**src/rtl/fb_write_arbiter.sv**
```systemverilog
// Framebuffer write-port arbiter: round-robin between the S and P
// requesters, plus a one-pixel-per-cycle full-frame clear sweep.
module fb_write_arbiter #(
  parameter int COORD_W = 6,
  parameter int COLOR_W = 12
) (
  input  logic               clk,
  input  logic               resetn,
  input  logic               s_valid,
  output logic               s_ready,
  input  logic [COORD_W-1:0] s_x,
  input  logic [COORD_W-1:0] s_y,
  input  logic [COLOR_W-1:0] s_color,
  input  logic               p_valid,
  output logic               p_ready,
  input  logic [COORD_W-1:0] p_x,
  input  logic [COORD_W-1:0] p_y,
  input  logic [COLOR_W-1:0] p_color,
  input  logic               clear_start,
  input  logic [COLOR_W-1:0] clear_color,
  output logic               clear_busy,
  output logic               clear_done,
  output logic               write_en,
  output logic [COORD_W-1:0] write_x,
  output logic [COORD_W-1:0] write_y,
  output logic [COLOR_W-1:0] write_color
);

  localparam int CNT_W = 2 * COORD_W;
  localparam logic [CNT_W-1:0] CNT_LAST = '1;

  typedef enum logic {
    IDLE,
    CLEAR
  } state_t;

  state_t             state;
  state_t             state_nxt;
  logic               rr_p;
  logic [CNT_W-1:0]   cnt;
  logic [COLOR_W-1:0] clr_color;
  logic               idle;
  logic               s_xfer;
  logic               p_xfer;
  logic               clr_go;
  logic               cnt_last;

  assign idle     = (state == IDLE);
  assign s_xfer   = s_valid & s_ready;
  assign p_xfer   = p_valid & p_ready;
  assign clr_go   = idle & clear_start;
  assign cnt_last = (cnt == CNT_LAST);

  // State register
  always_ff @(posedge clk or negedge resetn) begin
    if (!resetn) state <= IDLE;
    else         state <= state_nxt;
  end

  // Next-state: start on request, return after the last pixel
  always_comb begin
    state_nxt = state;
    unique case (state)
      IDLE:  if (clear_start) state_nxt = CLEAR;
      CLEAR: if (cnt_last)    state_nxt = IDLE;
      default: state_nxt = IDLE;
    endcase
  end

  // Grants and busy; the port not granted last wins a tie
  always_comb begin
    s_ready    = idle & s_valid & (~p_valid | rr_p);
    p_ready    = idle & p_valid & (~s_valid | ~rr_p);
    clear_busy = ~idle;
  end

  // Round-robin history, sweep counter and latched fill colour
  always_ff @(posedge clk or negedge resetn) begin
    if (!resetn) begin
      rr_p      <= 1'b1;
      cnt       <= '0;
      clr_color <= '0;
    end else begin
      if (p_xfer)      rr_p <= 1'b1;
      else if (s_xfer) rr_p <= 1'b0;
      if (clr_go) begin
        cnt       <= '0;
        clr_color <= clear_color;
      end else if (!idle && !cnt_last) begin
        cnt <= cnt + 1'b1;
      end
    end
  end

  // Registered write port; data holds when nothing is issued
  always_ff @(posedge clk or negedge resetn) begin
    if (!resetn) begin
      write_en    <= 1'b0;
      write_x     <= '0;
      write_y     <= '0;
      write_color <= '0;
      clear_done  <= 1'b0;
    end else begin
      write_en   <= 1'b0;
      clear_done <= 1'b0;
      if (!idle) begin
        write_en    <= 1'b1;
        write_x     <= cnt[COORD_W-1:0];
        write_y     <= cnt[CNT_W-1:COORD_W];
        write_color <= clr_color;
        clear_done  <= cnt_last;
      end else if (s_xfer) begin
        write_en    <= 1'b1;
        write_x     <= s_x;
        write_y     <= s_y;
        write_color <= s_color;
      end else if (p_xfer) begin
        write_en    <= 1'b1;
        write_x     <= p_x;
        write_y     <= p_y;
        write_color <= p_color;
      end
    end
  end

endmodule

```
**config.mk**
```make
export PLATFORM = asap7
export DESIGN_NAME = fb_write_arbiter
export DESIGN_NICKNAME = d
export VERILOG_FILES = /design/src/rtl/fb_write_arbiter.sv
export SDC_FILE = /design/constraint.sdc
export NUM_CORES = 1
export LEC_CHECK = 0
export ABC_AREA = 1
export ABC_CLOCK_PERIOD_IN_PS = 270
export BUFFER_PORTS_ARGS = -buffer_cell BUFx2_ASAP7_75t_R
export CORE_MARGIN = 3
export CORE_UTILIZATION = 40
export CORNER = TC
export CTS_CLUSTER_DIAMETER = 5
export DETAILED_ROUTE_END_ITERATION = 8
export PLACE_DENSITY = 0.67
export SYNTH_ARGS = -nofsm -noshare
export SYNTH_HDL_FRONTEND = slang
export SYNTH_SLANG_ARGS = --single-unit
```
**constraint.sdc**
```tcl
# times in ps, capacitances in fF
create_clock -name clk -period 270 [get_ports clk]
set_input_delay 40.5 -clock clk [delete_from_list [all_inputs] [get_ports clk]]
set_output_delay 40.5 -clock clk [all_outputs]
set_load 2 [all_outputs]
```
==> results of run 1 <==
-- power by group --
part	leakage [nW]	total [mW]	switching, mW	internal, mW
Clock	1.45	0.146	0.0690	0.0770
Sequential	8.85	0.275	0.0281	0.247
Combinational	35.9	0.286	0.148	0.138
Total	46.2	0.707	0.245	0.462
-- stage by stage --
step	TNS [ps]	hold slack [ps]	setup WS (ps)
2_1_floorplan	-3.106	13.83	-0.6479
3_3_place_gp	0	54.70	11.87
3_5_place_dp	0	55.00	6.470
4_1_cts	-3.389	3.315	-3.389
5_1_grt	0	2.532	0.8457
6_report	0	2.967	8.806
-- kinds of logic after synthesis --
kind of cell,Yosys count,synth area share [%]
other,1,0.09443
buffers and inverters,94,10.67
xor gates and xnor gates,4,1.385
AOI/OAI and AO/OA,129,30.56
and+or+nand+nor,68,14.73
DFF,52,42.56
-- cell usage after synthesis --
library cell / instances
XOR2x2: 4
AOI21x1: 17
BUFx2: 17
AO21x1: 46
OAI21x1: 43
AND3x1: 4
TIEHIx1: 1
BUFx12f: 1
INVx2: 1
NAND2x1: 12
INVx5: 1
NAND2x2: 12
AO22x1: 13
DFFASRHQNx1: 52
INVx1: 73
AND2x2: 6
AO32x1: 1
NOR2x1: 30
OR3x1: 1
NOR2x2: 3
INVx4: 1
OA22x2: 9
-- state kept, by name, summed over array words and instances, names as in the netlist --
register / cells
clear_done: 1
rr_p: 1
write_color: 12
clr_color: 12
state: 1
cnt: 12
write_en: 1
write_x: 6
write_y: 6
-- worst max path at each step --
| stage | slack [ps] | start | to |
|---|---|---|---|
| floorplan | -0.6 | cnt[0] | cnt[3] |
| global placement | 12 | cnt[2] | cnt[4] |
| detailed placement | 6 | cnt[1] | cnt[2] |
| CTS | -3 | rr_p | s_ready |
| global route | 0.8 | state | cnt[8] |
| finish | 9 | state | cnt[8] |
-- repair_timing --
action                                 CTS  global route
endpoints found under the hold margin   25             0
pin swaps                                0             2
hold buffers                            10             0
resized for setup                        6             5
setup endpoints to repair                3             6
setup buffers                            4             8
-- worst reg2reg max path: cells and delay by family, from the launching register on --
kind,cells,stage delay (ps)
buffers and inverters,4,103
AOI/OAI and AO/OA,2,36
and+or+nand+nor,1,34
DFF,1,72
-- routing by layer --
layer / global-route usage [%] / share of wire (%)
M7: 0 / 0
M2: 9.293 / 30
M4: 4.374 / 18
M6: 0 / 0
M5: 2.703 / 8.8
M3: 8.998 / 43
-- area by class of cell --
type | count | area, um^2
clock buffers | 8 | 1.094
fillers | 599 | 48.20
inverters | 76 | 3.514
multi-input cells | 201 | 21.70
flip-flops and latches | 52 | 19.71
well taps | 76 | 2.216
tie cells | 52 | 2.274
repair buffers | 138 | 10.99
==> flow_summary_export.csv, run 1 <==
group,metric,value,unit
synthesis,ys_seq_elements,52,
placement,numPortBuffers,93,
timing,fin_worst_skew,4.115,ps
worst_setup_path,r2r-end,"cnt[8]",
drt,vias,3580,
grt,grt_pass1_wl,1834,um
timing,fmax,3829,MHz
worst_hold_path,hold_class,"input pin to asynchronous set/reset pin",
power,power_density,11490,nW/um^2
drt,drc_errors,0,
drt,routed_wl,1176,um
synthesis,avgSynthCellArea,0.1331,um^2
synthesis,yosys_warnings,1,
drt,drtAntennaViolNets,0,
timing,fin_crit,261.2,ps
worst_setup_path,reg2reg_from,"state",
timing,worst_pin_slew,100.7,ps
cts,htreeDepth,2,
cts,cts_root_buf,"BUFx4",
worst_setup_path,critical_path_class,"flop to flop",
drt,dr.pass1.iters,4,
drt,wl_m4,212,um
timing,relSlewSlack,68.53,%
floorplanning,fp.coreArea,109.7,um^2
grt,grt_max_degree,37,
worst_setup_path,cp_max_fo,6,
worst_setup_path,cp.depth,7,
finish,instances_no_fill,603,
placement,place_area,58.63,um^2
synthesis,yosysSeqAreaShare,42.56,%
run_status,status,"completed",
grt,grt_pass1_vias,3445,
cts,clkSinkCount,52,
power,ir_worst_vdd,4.641,mV
placement,dp.final_hpwl,989.5,um
power,p_total,706.9,uW
timing,setup_viol,0,
finish,fin_nets,591,
worst_setup_path,reg2reg_depth,7,
drt,viasPerCell,5.937,
worst_setup_path,crit_slowest_cell,"DFFASRHQNx1",
cts,clk_pin_slew,28,ps
worst_setup_path,critPathTopFamily,"buffers and inverters",
worst_setup_path,r2r_slack,9,ps
floorplanning,io_pins,94,
finish,final_util,56.06,%
synthesis,netlist_instances,348,
grt,grt_overflow,0,
finish,layout_common_cells,"BUFx2 (102), INVx1 (71), DFFASRHQNx1 (52), TIEHIx1 (52), AO21x1 (45)",
power,p_leak,46.18,nW
finish,antennaDiodeCount,0,
timing,rsz0062_at_grt,"no",
worst_setup_path,crit_path_end_kind,"flop",
synthesis,netlist_area,46.32,um^2
drt,drt-wirelength-per-cell,1.950,um
floorplanning,die_w,16.76,um
placement,dp.cells,576,
drt,drt-initial-drc-count,44,
worst_setup_path,worstPathArrival,302,ps
finish,final_area,61.50,um^2
synthesis,synth_area_leader_cell,"DFFASRHQNx1",
drt,wl_m3,506,um
run,drv_cap,0,
cts,cts_made_buffers,5,
timing,period_share,96.74,%
floorplanning,rows,38,
finish,drive_gt1_share,35.48,%
floorplanning,die_area,280.9,um^2
grt,grt_usage,5.098,%
cts,cts_tree,"built",
drt,routedLengthm2,352,um
floorplanning,start_util,42.23,%
timing,drv_slew,0,
synthesis,synth_top_area_share,42.56,%
timing,hold_viol,0,
floorplanning,die_y,16.76,um
worst_setup_path,crit_path_start_kind,"flop",
synthesis,synth.top_cells.by_area,"DFFASRHQNx1 (43%), OAI21x1 (11%), AO21x1 (8.7%)",
worst_setup_path,cp.required,311,ps
cts,clk_path_buf_depth,2,
finish,syn_to_final_growth,32.77,%
worst_setup_path,cp_num_buf_inv,4,
cts,clock_latency,58,ps
finish,final_common_cell,"BUFx2",
synthesis,yosys.cell_types.count,22,
worst_setup_path,path_cells,"BUFx6f, BUFx6f, BUFx3, AND2x2, INVx1, OAI21x1, OAI21x1",
worst_setup_path,max_stage_delay,72,ps
placement,place_congestion,0.5507,
Note: power is estimated with default switching activity, not from simulation.
==> run 2, diff against run 1 <==
CELL_PAD_IN_SITES_DETAIL_PLACEMENT = 1   (was default)
CELL_PAD_IN_SITES_GLOBAL_PLACEMENT = 1   (was default)
CORE_UTILIZATION = 38   (was 40)
PLACE_DENSITY = default   (was 0.67)
PLACE_DENSITY_LB_ADDON = 0.1   (was default)
==> flow_summary_export.csv, run 2 (same netlist as run 1, synthesis figures left out) <==
group,metric,value,unit
power,ir_worst_vdd,6.190,mV
drt,dr.pass1.iters,4,
grt,grt_max_degree,36,
finish,antennaDiodeCount,0,
drt,wl_m4,161,um
floorplanning,start_util,38.93,%
grt,grt_usage,5.226,%
placement,post-place-ws,11.91,ps
cts,htreeDepth,2,
floorplanning,fp.coreArea,119.0,um^2
power,power_density,11180,nW/um^2
cts,cts_tree,"built",
floorplanning,die_w,17.04,um
timing,fin_ws,-2.799,ps
timing,drv_slew,0,
power,intPower,438.5,uW
worst_setup_path,crit_path_start_kind,"flop",
finish,layout_common_cells,"BUFx2 (103), INVx1 (70), DFFASRHQNx1 (52), TIEHIx1 (52), AO21x1 (45)",
worst_setup_path,worstPathArrival,232,ps
cts,clock_latency,59,ps
grt,grt_overflow,0,
finish,multi_input_area,21.75,um^2
timing,setup_viol,1,
cts,clk_pin_slew,28,ps
placement,numPortBuffers,93,
power,p_sw_share,36.11,%
timing,fin_crit,272.8,ps
finish,fin_nets,589,
drt,drt-wirelength-per-cell,2.063,um
run,drv_cap,0,
timing,hold_viol,0,
drt,drt-initial-drc-count,41,
finish,seq_area,19.71,um^2
finish,final_common_cell,"BUFx2",
floorplanning,rows,40,
cts,clk_path_buf_depth,2,
timing,fin_worst_skew,3.695,ps
power,p_switching,247.9,uW
grt,grt_pass1_wl,1897,um
grt,grt_pass1_vias,3604,
drt,routedLengthm2,399,um
floorplanning,die_y,17.04,um
timing,rsz0062_at_grt,"yes",
finish,drive_gt1_share,35.62,%
worst_setup_path,cp.required,230,ps
drt,drtAntennaViolNets,0,
run_status,status,"complete, but fails checks",
timing,worst_pin_slew,94.19,ps
finish,largestRegisters,"clr_color (12), cnt (12), write_color (12)",
worst_setup_path,critical_path_class,"flop to output port",
cts,clkSinkCount,52,
drt,viasPerCell,5.954,
floorplanning,die_area,290.4,um^2
timing,whs,3.444,ps
placement,dp.final_hpwl,1025,um
power,power_frac_comb,41.9,%
power,pwr-share-clk,18.0,%
run_status,failed_checks,"setup timing",
finish,final_util,51.62,%
power,p_total,686.5,uW
drt,drc_errors,0,
worst_hold_path,hold_class,"input pin to asynchronous set/reset pin",
power,seqPwrFrac,40.1,%
timing,relSlewSlack,70.57,%
cts,cts_root_buf,"BUFx4",
drt,vias,3602,
floorplanning,io_pins,94,
placement,place_congestion,0.5279,
finish,syn_to_final_growth,32.58,%
timing,fmax,3666,MHz
drt,routed_wl,1248,um
finish,fillers,894,
worst_setup_path,cp_max_fo,3,
cts,cts_made_buffers,5,
power,p_leak,45.91,nW
drt,wl_m3,544,um
timing,period_share,101.0,%
worst_setup_path,crit_path_end_kind,"output port",
## run 2: layout make-up
type / instances / share of cell area [%]
clock buffer: 8 / 1.353
inverter: 76 / 5.698
multi-input combinational: 201 / 35.42
sequential: 52 / 32.10
tap: 80 / 3.799
tie: 52 / 3.704
timing repair buffer: 136 / 17.92
## run 2: timing repair
action                                  CTS  global route
pin swaps                                 2             1
setup buffers                             5             4
hold buffers                             10             0
gates resized for setup                  11             4
endpoints found under the setup margin    3            22
endpoints found under the hold margin    25             0
## run 2: critical path: stages, from the launching register on
cell and delay, ps:
DFFASRHQNx1 69, BUFx3 28, BUFx6f 18, NAND2x2 8, AO21x1 19, INVx2 12, BUFx6f 18
## run 2: stage by stage
| step | setup TNS (ps) | area [um^2] | instances |
|---|---|---|---|
| detailed placement | 0 | 58.66 | 579 |
| floorplan | -3.106 | 48.55 | 399 |
| global placement | 0 | 58.66 | 579 |
| finish | -2.799 | 61.41 | 605 |
| global route | -14.21 | 61.41 | 605 |
| CTS | -5.996 | 60.96 | 601 |
## run 2: power by group through the flow
stage	logic, mW	registers (mW)	clock network [mW]
after global placement	0.285	0.280	0
after floorplan	0.183	0.288	0
after CTS	0.292	0.276	0.126
final	0.288	0.275	0.123
after global routing	0.305	0.278	0.133
after detailed placement	0.286	0.282	0
## run 2: worst paths after layout
path | start | to | slack, ps | depth (start not counted)
worst max register to register | state | clr_color[7] | 15 | 6
worst min register to register | write_color[7] | write_color[7] | 68 | 2
worst min-delay path | resetn | clr_color[6] | 3 | 2
max in group asynchronous | resetn | write_color[7] | 183 | 3
worst max-delay path | state | p_ready | -3 | 6
min in group clk | clear_color[9] | clr_color[9] | 11 | 3
## run 2: layer usage
layer / vias to the layer above / global-route usage [%]
M7: - / 0
M6: 0 / 0
M5: 4 / 3.520
M4: 90 / 3.561
M3: 179 / 9.486
M2: 1923 / 9.406
M1: 1406 / -
==> run 3, diff against run 2 <==
ABC_CLOCK_PERIOD_IN_PS = 320   (was 270)
CORE_UTILIZATION = 40   (was 38)
clock period = 320 ps   (was 270 ps; I/O delays follow)
==> flow_summary_export.csv, run 3 (same netlist as run 1, synthesis figures left out) <==
group,metric,value,unit
drt,dr.pass1.iters,4,
placement,dp.final_hpwl,1007,um
floorplanning,die_y,16.76,um
grt,grt_max_degree,35,
placement,numPortBuffers,93,
worst_setup_path,max_stage_delay,71,ps
worst_setup_path,crit_path_start_kind,"flop",
finish,antennaDiodeCount,0,
timing,worst_pin_slew,158.9,ps
power,power_density,9573,nW/um^2
power,p_total,558.3,uW
timing,drv_slew,0,
timing,setup-tns-final,0,ps
drt,viasPerCell,6.005,
grt,grt_usage,5.250,%
cts,cts_root_buf,"BUFx4",
finish,seq_area,19.71,um^2
timing,period_share,92.85,%
worst_setup_path,critical_path_class,"flop to output port",
worst_setup_path,crit_path_end_kind,"output port",
timing,fin_crit,297.1,ps
cts,clkSinkCount,52,
timing,relSlewSlack,50.33,%
floorplanning,start_util,42.23,%
grt,grt_pass1_wl,1866,um
floorplanning,die_w,16.76,um
floorplanning,rows,38,
worst_setup_path,cp_max_fo,11,
worst_setup_path,worstPathArrival,249,ps
worst_setup_path,r2r_slack,34,ps
power,p_leak,40.37,nW
drt,vias,3441,
timing,fmax,3366,MHz
worst_setup_path,crit_end,"p_ready",
timing,setup_viol,0,
cts,clock_latency,61,ps
finish,drive_gt1_share,30.99,%
finish,fillers,789,
worst_setup_path,cp.required,272,ps
worst_setup_path,r2r-end,"cnt[7]",
drt,routed_wl,1214,um
timing,rsz0062_at_grt,"no",
floorplanning,fp.coreArea,109.7,um^2
floorplanning,die_area,280.9,um^2
drt,drt-wirelength-per-cell,2.119,um
worst_setup_path,reg2reg_from,"cnt[0]",
run,drv_cap,0,
grt,grt_pass1_vias,3515,
finish,multi_input_area,21.64,um^2
finish,largestRegisters,"clr_color (12), cnt (12), write_color (12)",
cts,clk_path_buf_depth,2,
placement,place_congestion,0.5362,
floorplanning,io_pins,94,
cts,clk_pin_slew,31,ps
drt,drtAntennaViolNets,0,
drt,drc_errors,0,
drt,drt-initial-drc-count,73,
cts,htreeDepth,2,
worst_setup_path,crit_slowest_cell,"DFFASRHQNx1",
worst_setup_path,path_cells,"BUFx3, NAND2x1, AO21x1, INVx1, BUFx2",
worst_setup_path,worstSetupStartpoint,"state",
timing,hold_viol,0,
power,ir_worst_vdd,4.829,mV
cts,cts_made_buffers,5,
finish,final_common_cell,"BUFx2",
finish,syn_to_final_growth,25.90,%
run_status,status,"completed",
worst_hold_path,hold_class,"input pin to flop",
worst_setup_path,reg2reg_depth,8,
timing,fin_worst_skew,5.210,ps
grt,grt_overflow,0,
cts,cts_resized,0,
finish,layout_common_cells,"BUFx2 (96), INVx1 (73), DFFASRHQNx1 (52), TIEHIx1 (52), AO21x1 (45)",
cts,cts_tree,"built",
finish,fin_nets,561,
run 3: cell count changes in the layout (fill, tap and decap cells not counted), moves of 2 or more:
cell	previous run	this run
INVx1	70	73
BUFx6f	7	2
BUFx3	27	10
BUFx2	103	96
INVx2	3	1
run 3: cell type report:
type                            instances  share of cell area, %
Clock buffer                            6                  1.225
Tie cell                               52                  3.900
Clock inverter                          2                 0.2750
Sequential cell                        52                  33.80
Multi-Input combinational cell        201                  37.10
Timing Repair Buffer                  108                  14.00
Inverter                               76                  5.900
Tap cell                               76                  3.800
run 3: critical path, delay by kind of cell, from the launching register on:
kind	cells	cell delay [ps]
flip-flops	1	71
AO/OA/AOI/OAI	1	18
buffers and inverters	3	79
AND/OR/NAND/NOR	1	19
run 3: layer usage:
| metal | part of all wire (%) | track usage (%) | vias to the layer above | routed length [um] |
|---|---|---|---|---|
| M7 | 0 | 0 | - | 0 |
| M6 | 0 | 0 | 0 | 0 |
| M5 | 10 | 3.277 | 0 | 123 |
| M4 | 14 | 3.822 | 82 | 171 |
| M3 | 45 | 9.803 | 179 | 547 |
| M2 | 31 | 9.121 | 1830 | 371 |
| M1 | - | - | 1350 | - |
run 3: power by group:
group	leakage (nW)	total, mW	internal (mW)	switching [mW]
logic	30.4	0.208	0.0978	0.110
clock network	1.08	0.109	0.0445	0.0648
registers	8.85	0.241	0.208	0.0328
run 3: what timing repair did:
action / in CTS / in global routing
hold buffers: 0 / 3
hold endpoints to repair: 0 / 3
endpoints found under the setup margin: 1 / 0
setup buffers: 2 / 0
run 3: worst min-delay path by stage:
stage                         from      endpoint  slack (ps)  cells after the start
floorplan                   resetn          rr_p          21                      0
global route        clear_color[5]  clr_color[5]         0.8                      2
detailed placement          cnt[6]        cnt[6]          68                      1
CTS                 clear_color[1]  clr_color[1]           1                      2
global placement            cnt[6]        cnt[6]          66                      1
finish              clear_color[5]  clr_color[5]           4                      2
run 3: stage by stage:
step                utilization, %  instances  hold WS (ps)  area (um^2)  setup slack (ps)
floorplan                        -        399         21.33        48.55             49.35
global placement             52.01        560         65.83        57.05             41.34
detailed placement           52.01        560         67.64        57.05             36.76
CTS                          52.96        570         1.462        58.10             21.22
global route                 53.16        573        0.7525        58.32             10.33
finish                       53.16        573         4.482        58.32             22.88
